$ cat src/rtl/serializer.sv
// Parallel-to-serial transmitter: NBITS-wide word in, one bit per val/rdy transfer out, LSB first.
// Optional trailing even-parity bit when SERIALIZER_PARITY_EN is defined.
module serializer #(
   parameter int NBITS = 8
) (
   input  logic             clk,
   input  logic             reset_n,
   input  logic             in_val,
   output logic             in_rdy,
   input  logic [NBITS-1:0] in_msg,
   output logic             out_val,
   input  logic             out_rdy,
   output logic             out_bit,
   output logic             out_last
);

`ifdef SERIALIZER_PARITY_EN
   localparam int FRAME_LEN = NBITS + 1;
`else
   localparam int FRAME_LEN = NBITS;
`endif
   localparam int CW = $clog2(NBITS + 2);
   localparam logic [CW-1:0] LAST_IDX = CW'(FRAME_LEN - 1);

   localparam logic [0:0] IDLE = 1'b0;
   localparam logic [0:0] SEND = 1'b1;

   logic [0:0]       state;
   logic [NBITS-1:0] shreg;
   logic [CW-1:0]    count;

   always_ff @(posedge clk or negedge reset_n) begin
      if (!reset_n) begin
         state <= IDLE;
         shreg <= '0;
         count <= '0;
      end else begin
         case (state)
            IDLE: begin
               if (in_val) begin
                  shreg <= in_msg;
                  count <= '0;
                  state <= SEND;
               end
            end
            SEND: begin
               if (out_rdy) begin
                  shreg <= shreg >> 1;
                  count <= count + 1'b1;
                  // Returning to IDLE for one cycle guarantees no overlap between frames.
                  if (count == LAST_IDX)
                     state <= IDLE;
               end
            end
            default: state <= IDLE;
         endcase
      end
   end

   assign in_rdy   = (state == IDLE);
   assign out_val  = (state == SEND);
   assign out_last = out_val && (count == LAST_IDX);

`ifdef SERIALIZER_PARITY_EN
   localparam logic [CW-1:0] DATA_END = CW'(NBITS);

   logic par;

   always_ff @(posedge clk or negedge reset_n) begin
      if (!reset_n)
         par <= 1'b0;
      else if (state == IDLE && in_val)
         par <= ^in_msg;
   end

   // Once the data bits are exhausted the parity bit takes the line.
   assign out_bit = out_val && ((count < DATA_END) ? shreg[0] : par);
`else
   assign out_bit = out_val && shreg[0];
`endif

endmodule

$ cat config.mk
export PLATFORM = ihp-sg13g2
export DESIGN_NAME = serializer
export DESIGN_NICKNAME = d
export VERILOG_FILES = /design/src/rtl/serializer.sv
export SDC_FILE = /design/constraint.sdc
export NUM_CORES = 1
export LEC_CHECK = 0
export BUFFER_PORTS_ARGS = -buffer_cell sg13g2_buf_2
export CELL_PAD_IN_SITES_DETAIL_PLACEMENT = 1
export CELL_PAD_IN_SITES_GLOBAL_PLACEMENT = 1
export CORE_AREA = 25 25 88 91
export DETAILED_ROUTE_END_ITERATION = 10
export DIE_AREA = 0 0 113 116
export GPL_TIMING_DRIVEN = 1
export PLACE_DENSITY_LB_ADDON = 0.1
export SLEW_MARGIN = 30
export SYNTH_ARGS = -nofsm -noshare
export SYNTH_HDL_FRONTEND = slang
export SYNTH_SLANG_ARGS = --single-unit
export TNS_END_PERCENT = 5
$ cat constraint.sdc
create_clock -name clk -period 1.8 [get_ports clk]
set_input_delay 0 -clock clk [delete_from_list [all_inputs] [get_ports clk]]
set_output_delay 0 -clock clk [all_outputs]
set_load 0.005 [all_outputs]
==> flow_metrics.tcl, run 1 <==
set metrics [dict create \
    cts_tree "built" \
    crit_family "buffers and inverters" \
    crit_fanout 8 \
    die_h_um 116 \
    arrival_ns 0.89 \
    tapCellCount 0 \
    area_growth_pct 6.77 \
    layout-drive-gt1-share 0.200 \
    avgRoutedWirePerCell_um 25.9 \
    drv_fanout 0 \
    worstSetupStartpointType "register" \
    worstSetupPathType "register to output pin" \
    synth_warnings 1 \
    wl_metal2_um 1390 \
    grt_max_degree 9 \
    powerDensity_mw_per_mm2 649 \
    cts.clk_slew.worst_paths_ns 0.08 \
    dp_hpwl_um 2000 \
    dieWidth_um 113 \
    setup_tns_ns 0 \
    num_vias 580 \
    fmax_mhz 1120 \
    rsz0062_at_grt "false" \
    vias_per_cell 5.80 \
    cap_violations 0 \
    cp-end-kind "output pin" \
    required_ns 1.80 \
    ys_seq_area_frac 0.457 \
    cts_buffers 3 \
    final_cell_mix "18 x buf_2, 13 x dfrbpq_1, 12 x o21ai_1" \
    slowest_delay_ns 0.28 \
    first_pass_iters 4 \
    rows 17 \
    core-area_mm2 0.00401 \
    antennaDiodeCount 0 \
    cts-root-buf "buf_2" \
    clk_latency_ns 0.18 \
    drc 0 \
    numPortBuffers 15 \
    postCtsHoldBufs 0 \
    place.gp.congestion 0.493 \
    hp-class "input pin to register" \
    layout_min_cycle_time_ns 0.893 \
    p_leak_nw 152 \
    status "finished, final reports clean" \
    grtUsageTotal 0.0294 \
    netlist-cell-type-count 19 \
    initial_core_util 0.348 \
    synthTopCellsByArea "dfrbpq_1 46%, mux2_1 9.1%, o21ai_1 7.8%" \
    relSlewSlack 0.918 \
    io_pins 16 \
    cp_cell_sequence "inv_4 > buf_1 > nor3_2 > buf_2" \
    grt_pass1_wl_um 4090 \
    skew_ns 0.00618 \
    grt_pass1_vias 647 \
    syn-cell-area_mm2 0.00139 \
    htree_levels 1 \
    wl_um 2590 \
    final_common_cell "buf_2" \
    postCtsSetupBuffers 0 \
    crit_buf_inv 3 \
    num-fill-cells 305 \
    tightest_slew_ns 0.207 \
    irDropWorstVdd_mv 2.61 \
    clock_path_buffers 2 \
    cts_resized 0 \
    synth_top_area_share 0.457 \
    nets 113 \
    slowest_stage "dfrbpq_1" \
    netlist_instances 79 \
    globalRouteOverflowTotal 0 \
    wl_metal3_um 1200 \
    drt_iter0_markers 23 \
    cts_sinks 13 \
    synth_top_cell_by_area "dfrbpq_1" \
    die-area_mm2 0.0131 \
    fin_crit_sh 0.496 \
    antenna_found_initial 0 \
    avgSynthCellArea_um2 17.6 \
    metal4_length_um 0 \
    ant_nets 0 \
    setup_viol 0 \
    syn-num-nets 91 \
    power.total_w 0.000966 \
    slew_violations 0 \
    ys_seq_elements 13 \
    hold_viol 0 \
]
synth_stat cells:
master / n
buf_16: 1
inv_4: 1
inv_1: 1
xnor2_1: 1
nand3b_1: 1
buf_8: 3
and2_1: 2
a21oi_1: 9
nand2b_1: 7
nand2_1: 2
xor2_1: 3
mux2_1: 7
nand3_1: 5
dfrbpq_1: 13
buf_2: 1
nand4_1: 1
o21ai_1: 12
nor3_2: 1
nor2_1: 8
state kept, by name (all words and copies together) (netlist names):
name / cells
shreg: 8
count: 4
out_val: 1
per-layer routing:
layer   global-route usage  part of all wire  vias up
Metal5                   0                 0        -
Metal4                   0                 0        0
Metal3              0.0490              0.46        0
Metal2              0.0703              0.54      256
Metal1                   -                 -      324
cell families (layout without fill, tap and decap cells):
family / count (synthesis) / count (layout) / share of synthesized area
flip-flops: 13 / 13 / 0.457
buffers and inverters: 7 / 28 / 0.102
AND/OR/NAND/NOR: 27 / 27 / 0.172
XOR/XNOR: 4 / 4 / 0.0417
AO/OA/AOI/OAI: 21 / 21 / 0.137
multiplexers: 7 / 7 / 0.0911
worst reg2reg max path, stage delays in order, from the launching register on:
cell and delay, ns:
dfrbpq_1 0.28, buf_1 0.17, buf_1 0.19, nor2_1 0.07, a21oi_1 0.06
path summary, 6_finish.rpt:
path	startpoint	to	slack, ns	cells past startpoint
worst min-delay path	out_rdy	out_val$_DFF_PN0_	0.03	2
min in group asynchronous	reset_n	shreg[2]$_DFFE_PN0P_	0.07	1
worst max register to register	out_val$_DFF_PN0_	shreg[3]$_DFFE_PN0P_	0.91	4
max in group asynchronous	reset_n	count[0]$_DFFE_PN0P_	1.45	2
worst max-delay path	out_val$_DFF_PN0_	out_last	0.91	4
worst min register to register	shreg[7]$_DFFE_PN0P_	shreg[7]$_DFFE_PN0P_	0.33	2
through the flow:
step	instance area [um2]	worst slack, ns	instances	hold WS (ns)	util
after floorplan	1390	1.14	79	0.0970	-
after global placement	1460	0.962	96	0.233	0.363
after detailed placement	1460	0.922	96	0.216	0.363
after CTS	1490	0.883	100	0.0253	0.371
after global routing	1490	0.795	100	0.0211	0.371
final	1490	0.907	100	0.0290	0.371
area by class of cell:
| class | instances | area, um2 | share of cell area |
|---|---|---|---|
| clock inverters | 1 | 5.44 | 0.00366 |
| multi-input cells | 59 | 615 | 0.413 |
| clock buffers | 3 | 27.2 | 0.0183 |
| flip-flops and latches | 13 | 637 | 0.428 |
| repair buffers | 22 | 187 | 0.126 |
| inverters | 2 | 16.3 | 0.0110 |
report_power, final:
group	switching [W]	internal (W)	total (W)
logic	0.000104	0.000137	0.000241
registers	0.0000754	0.000550	0.000625
clock network	0.0000644	0.0000354	0.0000999
total	0.000244	0.000722	0.000966
Power figures use the tool's default switching activity.
==> inputs of run 2 (changes only) <==
==> constraint.sdc (replaced) <==
create_clock -name clk -period 0.9 [get_ports clk]
set_input_delay 0 -clock clk [delete_from_list [all_inputs] [get_ports clk]]
set_output_delay 0 -clock clk [all_outputs]
set_load 0.005 [all_outputs]
==> run 2 against run 1 <==
Cell count up 2.0%. Global-route usage about the same. Clock power up 99%. Non-clock buffer count increased by 2. First-iteration DRC count rose by 8.7%. Die area stayed put.
==> flow_metrics.tcl, run 2 (same netlist as run 1, synthesis figures left out) <==
set metrics [dict create \
    ant_nets 0 \
    wl_um 2610 \
    htree_levels 1 \
    cts_tree "built" \
    crit_buf_inv 1 \
    fin_crit_sh 0.866 \
    cts.clk_slew.worst_paths_ns 0.08 \
    irDropWorstVdd_mv 6.21 \
    tapCellCount 0 \
    cts_sinks 13 \
    whs_ns 0.0467 \
    fin_ws_ns 0.121 \
    vias_per_cell 6.04 \
    layout_min_cycle_time_ns 0.779 \
    worstSetupPathType "register to output pin" \
    final_common_cell "buf_2" \
    powerDensity_mw_per_mm2 1290 \
    crit_family "flip-flops" \
    clock_path_buffers 2 \
    drv_fanout 0 \
    slowest_delay_ns 0.26 \
    slowest_stage "dfrbpq_1" \
    cts-root-buf "buf_2" \
    initial_core_util 0.348 \
    num_vias 616 \
    required_ns 0.90 \
    place_ws_ns 0.144 \
    antenna_found_initial 0 \
    area_growth_pct 8.59 \
    worstSetupStartpointType "register" \
    fin_util 0.377 \
    setup_viol 0 \
    avgRoutedWirePerCell_um 25.6 \
    regMostFlops "shreg" \
    cp-end-kind "output pin" \
    drt_iter0_markers 25 \
    core-area_mm2 0.00401 \
    place.gp.congestion 0.487 \
    status "finished, final reports clean" \
    fmax_mhz 1280 \
    crit_fanout 6 \
    rsz0062_at_grt "false" \
    p_leak_nw 154 \
    skew_ns 0.00142 \
    cap_violations 0 \
    first_pass_iters 2 \
    layout-drive-gt1-share 0.206 \
    io_pins 16 \
    hp-class "input pin to asynchronous set/reset pin" \
    tightest_slew_ns 0.158 \
    arrival_ns 0.78 \
    final_cell_mix "19 x buf_2, 13 x dfrbpq_1, 12 x o21ai_1" \
    hold_viol 0 \
    cts_buffers 3 \
    postCtsSetupBuffers 0 \
    dieWidth_um 113 \
    regToRegSetupSlack_ns 0.14 \
    setup_tns_ns 0 \
    nets 115 \
    antennaDiodeCount 0 \
    drc 0 \
    cts_resized 0 \
    die_h_um 116 \
    die-area_mm2 0.0131 \
    cp_cell_sequence "nand3_1 > nor3_2 > buf_2" \
    grt_max_degree 9 \
    largest_reg_flops 8 \
    grt_pass1_vias 695 \
    grtUsageTotal 0.0294 \
    dp_hpwl_um 2030 \
    clk_latency_ns 0.18 \
    numPortBuffers 15 \
    slew_violations 0 \
    globalRouteOverflowTotal 0 \
    relSlewSlack 0.937 \
    grt_pass1_wl_um 4260 \
    rows 17 \
]
[run 2: cell count changes in the layout (fill, tap and decap cells not counted)]
cell / delta
dlygate4sd3_1: +1
buf_2: +1
[run 2: where the power goes]
group	switching, W	total, W	internal [W]
logic	0.000217	0.000498	0.000280
clock network	0.000128	0.000199	0.0000707
registers	0.000150	0.00125	0.00110
total	0.000496	0.00195	0.00145
[run 2: final timing paths]
kind | start | endpoint | depth (start not counted)
min in group clk | in_msg[7] | shreg[7]$_DFFE_PN0P_ | 4
worst min-delay path | reset_n | shreg[6]$_DFFE_PN0P_ | 1
worst max-delay path | count[0]$_DFFE_PN0P_ | out_last | 3
worst max register to register | count[0]$_DFFE_PN0P_ | count[3]$_DFFE_PN0P_ | 3
worst min register to register | shreg[7]$_DFFE_PN0P_ | shreg[7]$_DFFE_PN0P_ | 2
max in group asynchronous | reset_n | count[3]$_DFFE_PN0P_ | 2
[run 2: final cells by class]
class	instances	area [um2]
Fill cell	293	2500
Sequential cell	13	637
Multi-Input combinational cell	59	615
Timing Repair Buffer	24	212
Clock buffer	3	27.2
Inverter	2	16.3
Clock inverter	1	5.44
[run 2: worst reg2reg max path, delay by kind of cell (launching register included)]
family           cells  stage delay (ns)
AO/OA/AOI/OAI        1             0.10
XOR/XNOR             1             0.13
flip-flops           1             0.26
AND/OR/NAND/NOR      1             0.15
[run 2: layer usage]
layer / track usage / routed length [um] / up-vias
Metal1: - / - / 328
Metal4: 0 / 3 / 0
Metal5: 0 / 0 / -
Metal3: 0.0476 / 1180 / 2
Metal2: 0.0724 / 1430 / 286
[run 2: per-stage QoR]
stage / cell area (um2) / cells / power, W
after floorplan: 1390 / 79 / 0.00162
after global placement: 1460 / 97 / 0.00175
after detailed placement: 1460 / 97 / 0.00177
after CTS: 1510 / 102 / 0.00197
after global routing: 1510 / 102 / 0.00208
final: 1510 / 102 / 0.00195
[run 2: repair_timing]
action	4_1_cts	5_1_grt
endpoints found under the hold margin	1	0
setup endpoints to repair	0	0
hold buffers	1	0
==> inputs of run 3 (changes only) <==
--- a/config.mk
+++ b/config.mk
@@ -13,6 +13,7 @@
 export DIE_AREA = 0 0 113 116
 export GPL_TIMING_DRIVEN = 1
 export PLACE_DENSITY_LB_ADDON = 0.1
+export SETUP_SLACK_MARGIN = 0.4
 export SLEW_MARGIN = 30
 export SYNTH_ARGS = -nofsm -noshare
 export SYNTH_HDL_FRONTEND = slang
==> run 3 against run 2 <==
Clock skew increased by 0.0032 ns. Critical path depth increased by 1. Register-to-register slack improved by 0.06 ns. Combinational power increased by 18%. Sequential cell count unchanged. Core utilization increased by 1.4 points. Global-route usage about the same. Total power increased by 4.4%. Routed wire length decreased by 0.35%. Highest routed layer unchanged.
==> flow_metrics.tcl, run 3 (same netlist as run 1, synthesis figures left out) <==
set metrics [dict create \
    dieWidth_um 113 \
    worstSetupPathType "register to register" \
    cts_buffers 3 \
    status "finished, final reports clean" \
    worstSetupStartpointType "register" \
    regMostFlops "shreg" \
    vias_per_cell 5.53 \
    core-area_mm2 0.00401 \
    powerDensity_mw_per_mm2 1290 \
    cp_cell_sequence "buf_2 > nand3_1 > xor2_1 > o21ai_1" \
    numPortBuffers 15 \
    slew_violations 0 \
    final_common_cell "buf_2" \
    postCtsHoldBufs 0 \
    tapCellCount 0 \
    final_cell_mix "22 x buf_2, 12 x o21ai_1, 9 x a21oi_1, 9 x dfrbpq_1, 9 x buf_1" \
    arrival_ns 0.75 \
    antennaDiodeCount 0 \
    irDropWorstVdd_mv 8.70 \
    skew_ns 0.00465 \
    seqCellArea_um2 644 \
    drc 0 \
    wl_metal2_um 1460 \
    slowest_stage "dfrbpq_2" \
    fmax_mhz 1440 \
    rows 17 \
    cap_violations 0 \
    largest_reg_flops 8 \
    rsz0062_at_grt "true" \
    layout_min_cycle_time_ns 0.696 \
    multi_input_area_um2 615 \
    antenna_found_initial 0 \
    wl_um 2600 \
    globalRouteOverflowTotal 0 \
    io_pins 16 \
    dp_hpwl_um 1970 \
    grt_max_degree 9 \
    metal4_length_um 2 \
    required_ns 0.96 \
    setup_viol 0 \
    p_leak_nw 150 \
    clk_latency_ns 0.18 \
    wl_metal3_um 1130 \
    cp-end-kind "register" \
    layout-drive-gt1-share 0.271 \
    place.gp.congestion 0.485 \
    power.total_w 0.00203 \
    grtUsageTotal 0.0297 \
    cts-root-buf "buf_2" \
    slowest_delay_ns 0.22 \
    htree_levels 1 \
    drv_fanout 0 \
    first_pass_iters 3 \
    cts.clk_slew.worst_paths_ns 0.08 \
    fin_crit_sh 0.773 \
    nets 120 \
    clock_path_buffers 2 \
    ant_nets 0 \
    crit_fanout 4 \
    hold_viol 0 \
    die_h_um 116 \
    initial_core_util 0.348 \
    setup_tns_ns 0 \
    drt_iter0_markers 28 \
    relSlewSlack 0.938 \
    hp-class "input pin to register" \
    grt_pass1_wl_um 4230 \
    num_vias 592 \
    cts_tree "built" \
    tightest_slew_ns 0.156 \
    grt_pass1_vias 670 \
    die-area_mm2 0.0131 \
    num-fill-cells 290 \
    cts_sinks 13 \
    area_growth_pct 12.6 \
    avgRoutedWirePerCell_um 24.3 \
]
==> run 3: cell types whose count changed in the layout (fill, tap and decap cells not counted) <==
| cell | change |
|---|---|
| buf_2 | +3 |
| buf_8 | +1 |
| dlygate4sd3_1 | -1 |
| dfrbpq_1 | -4 |
| dfrbpq_2 | +4 |
| buf_1 | +2 |
==> run 3: where the power goes <==
group	total, W	switching (W)	internal, W
combinational	0.000590	0.000250	0.000340
sequential	0.00124	0.000128	0.00111
clock	0.000200	0.000129	0.0000708
==> run 3: per-layer routing <==
metal,global-route usage,share of wire
Metal5,0,0
Metal4,0,0.00077
Metal3,0.0465,0.44
Metal2,0.0752,0.56
==> run 3: cell type report <==
type / count / area share
clock buffers: 3 / 0.0173
multi-input cells: 59 / 0.392
flip-flops and latches: 13 / 0.410
clock inverters: 1 / 0.00347
inverters: 2 / 0.0104
repair buffers: 29 / 0.166
==> run 3: per-stage QoR <==
step	hold slack (ns)	util	instance area, um2	setup slack [ns]	std cells
after floorplan	0.0970	-	1400	0.270	79
after global placement	0.208	0.367	1470	0.216	97
after detailed placement	0.192	0.367	1470	0.177	97
after CTS	0.00701	0.390	1570	0.186	107
after global routing	0.00412	0.391	1570	0.133	107
final	0.00514	0.391	1570	0.204	107
==> run 3: final timing paths <==
check,from,endpoint,slack [ns],cells past startpoint
max,count[0]$_DFFE_PN0P_,count[2]$_DFFE_PN0P_,0.20,4
min,out_rdy,out_val$_DFF_PN0_,0.005,2
max reg2reg,count[0]$_DFFE_PN0P_,count[2]$_DFFE_PN0P_,0.20,4
min reg2reg,shreg[7]$_DFFE_PN0P_,shreg[7]$_DFFE_PN0P_,0.33,2
max in group asynchronous,reset_n,shreg[0]$_DFFE_PN0P_,0.64,2
min in group asynchronous,reset_n,shreg[7]$_DFFE_PN0P_,0.05,1
==> run 3: timing repair <==
item,in CTS,in global routing
setup buffers,6,0
endpoints found under the setup margin,17,17
gates resized for setup,4,2
pin swaps,2,3
==> run 3: critical path: cells and delay by family, from the launching register on <==
family                    cells  cell delay [ns]
DFF                           1             0.22
AOI/OAI and AO/OA             1             0.09
xor gates and xnor gates      1             0.11
buffers and inverters         1             0.08
and+or+nand+nor               1             0.08
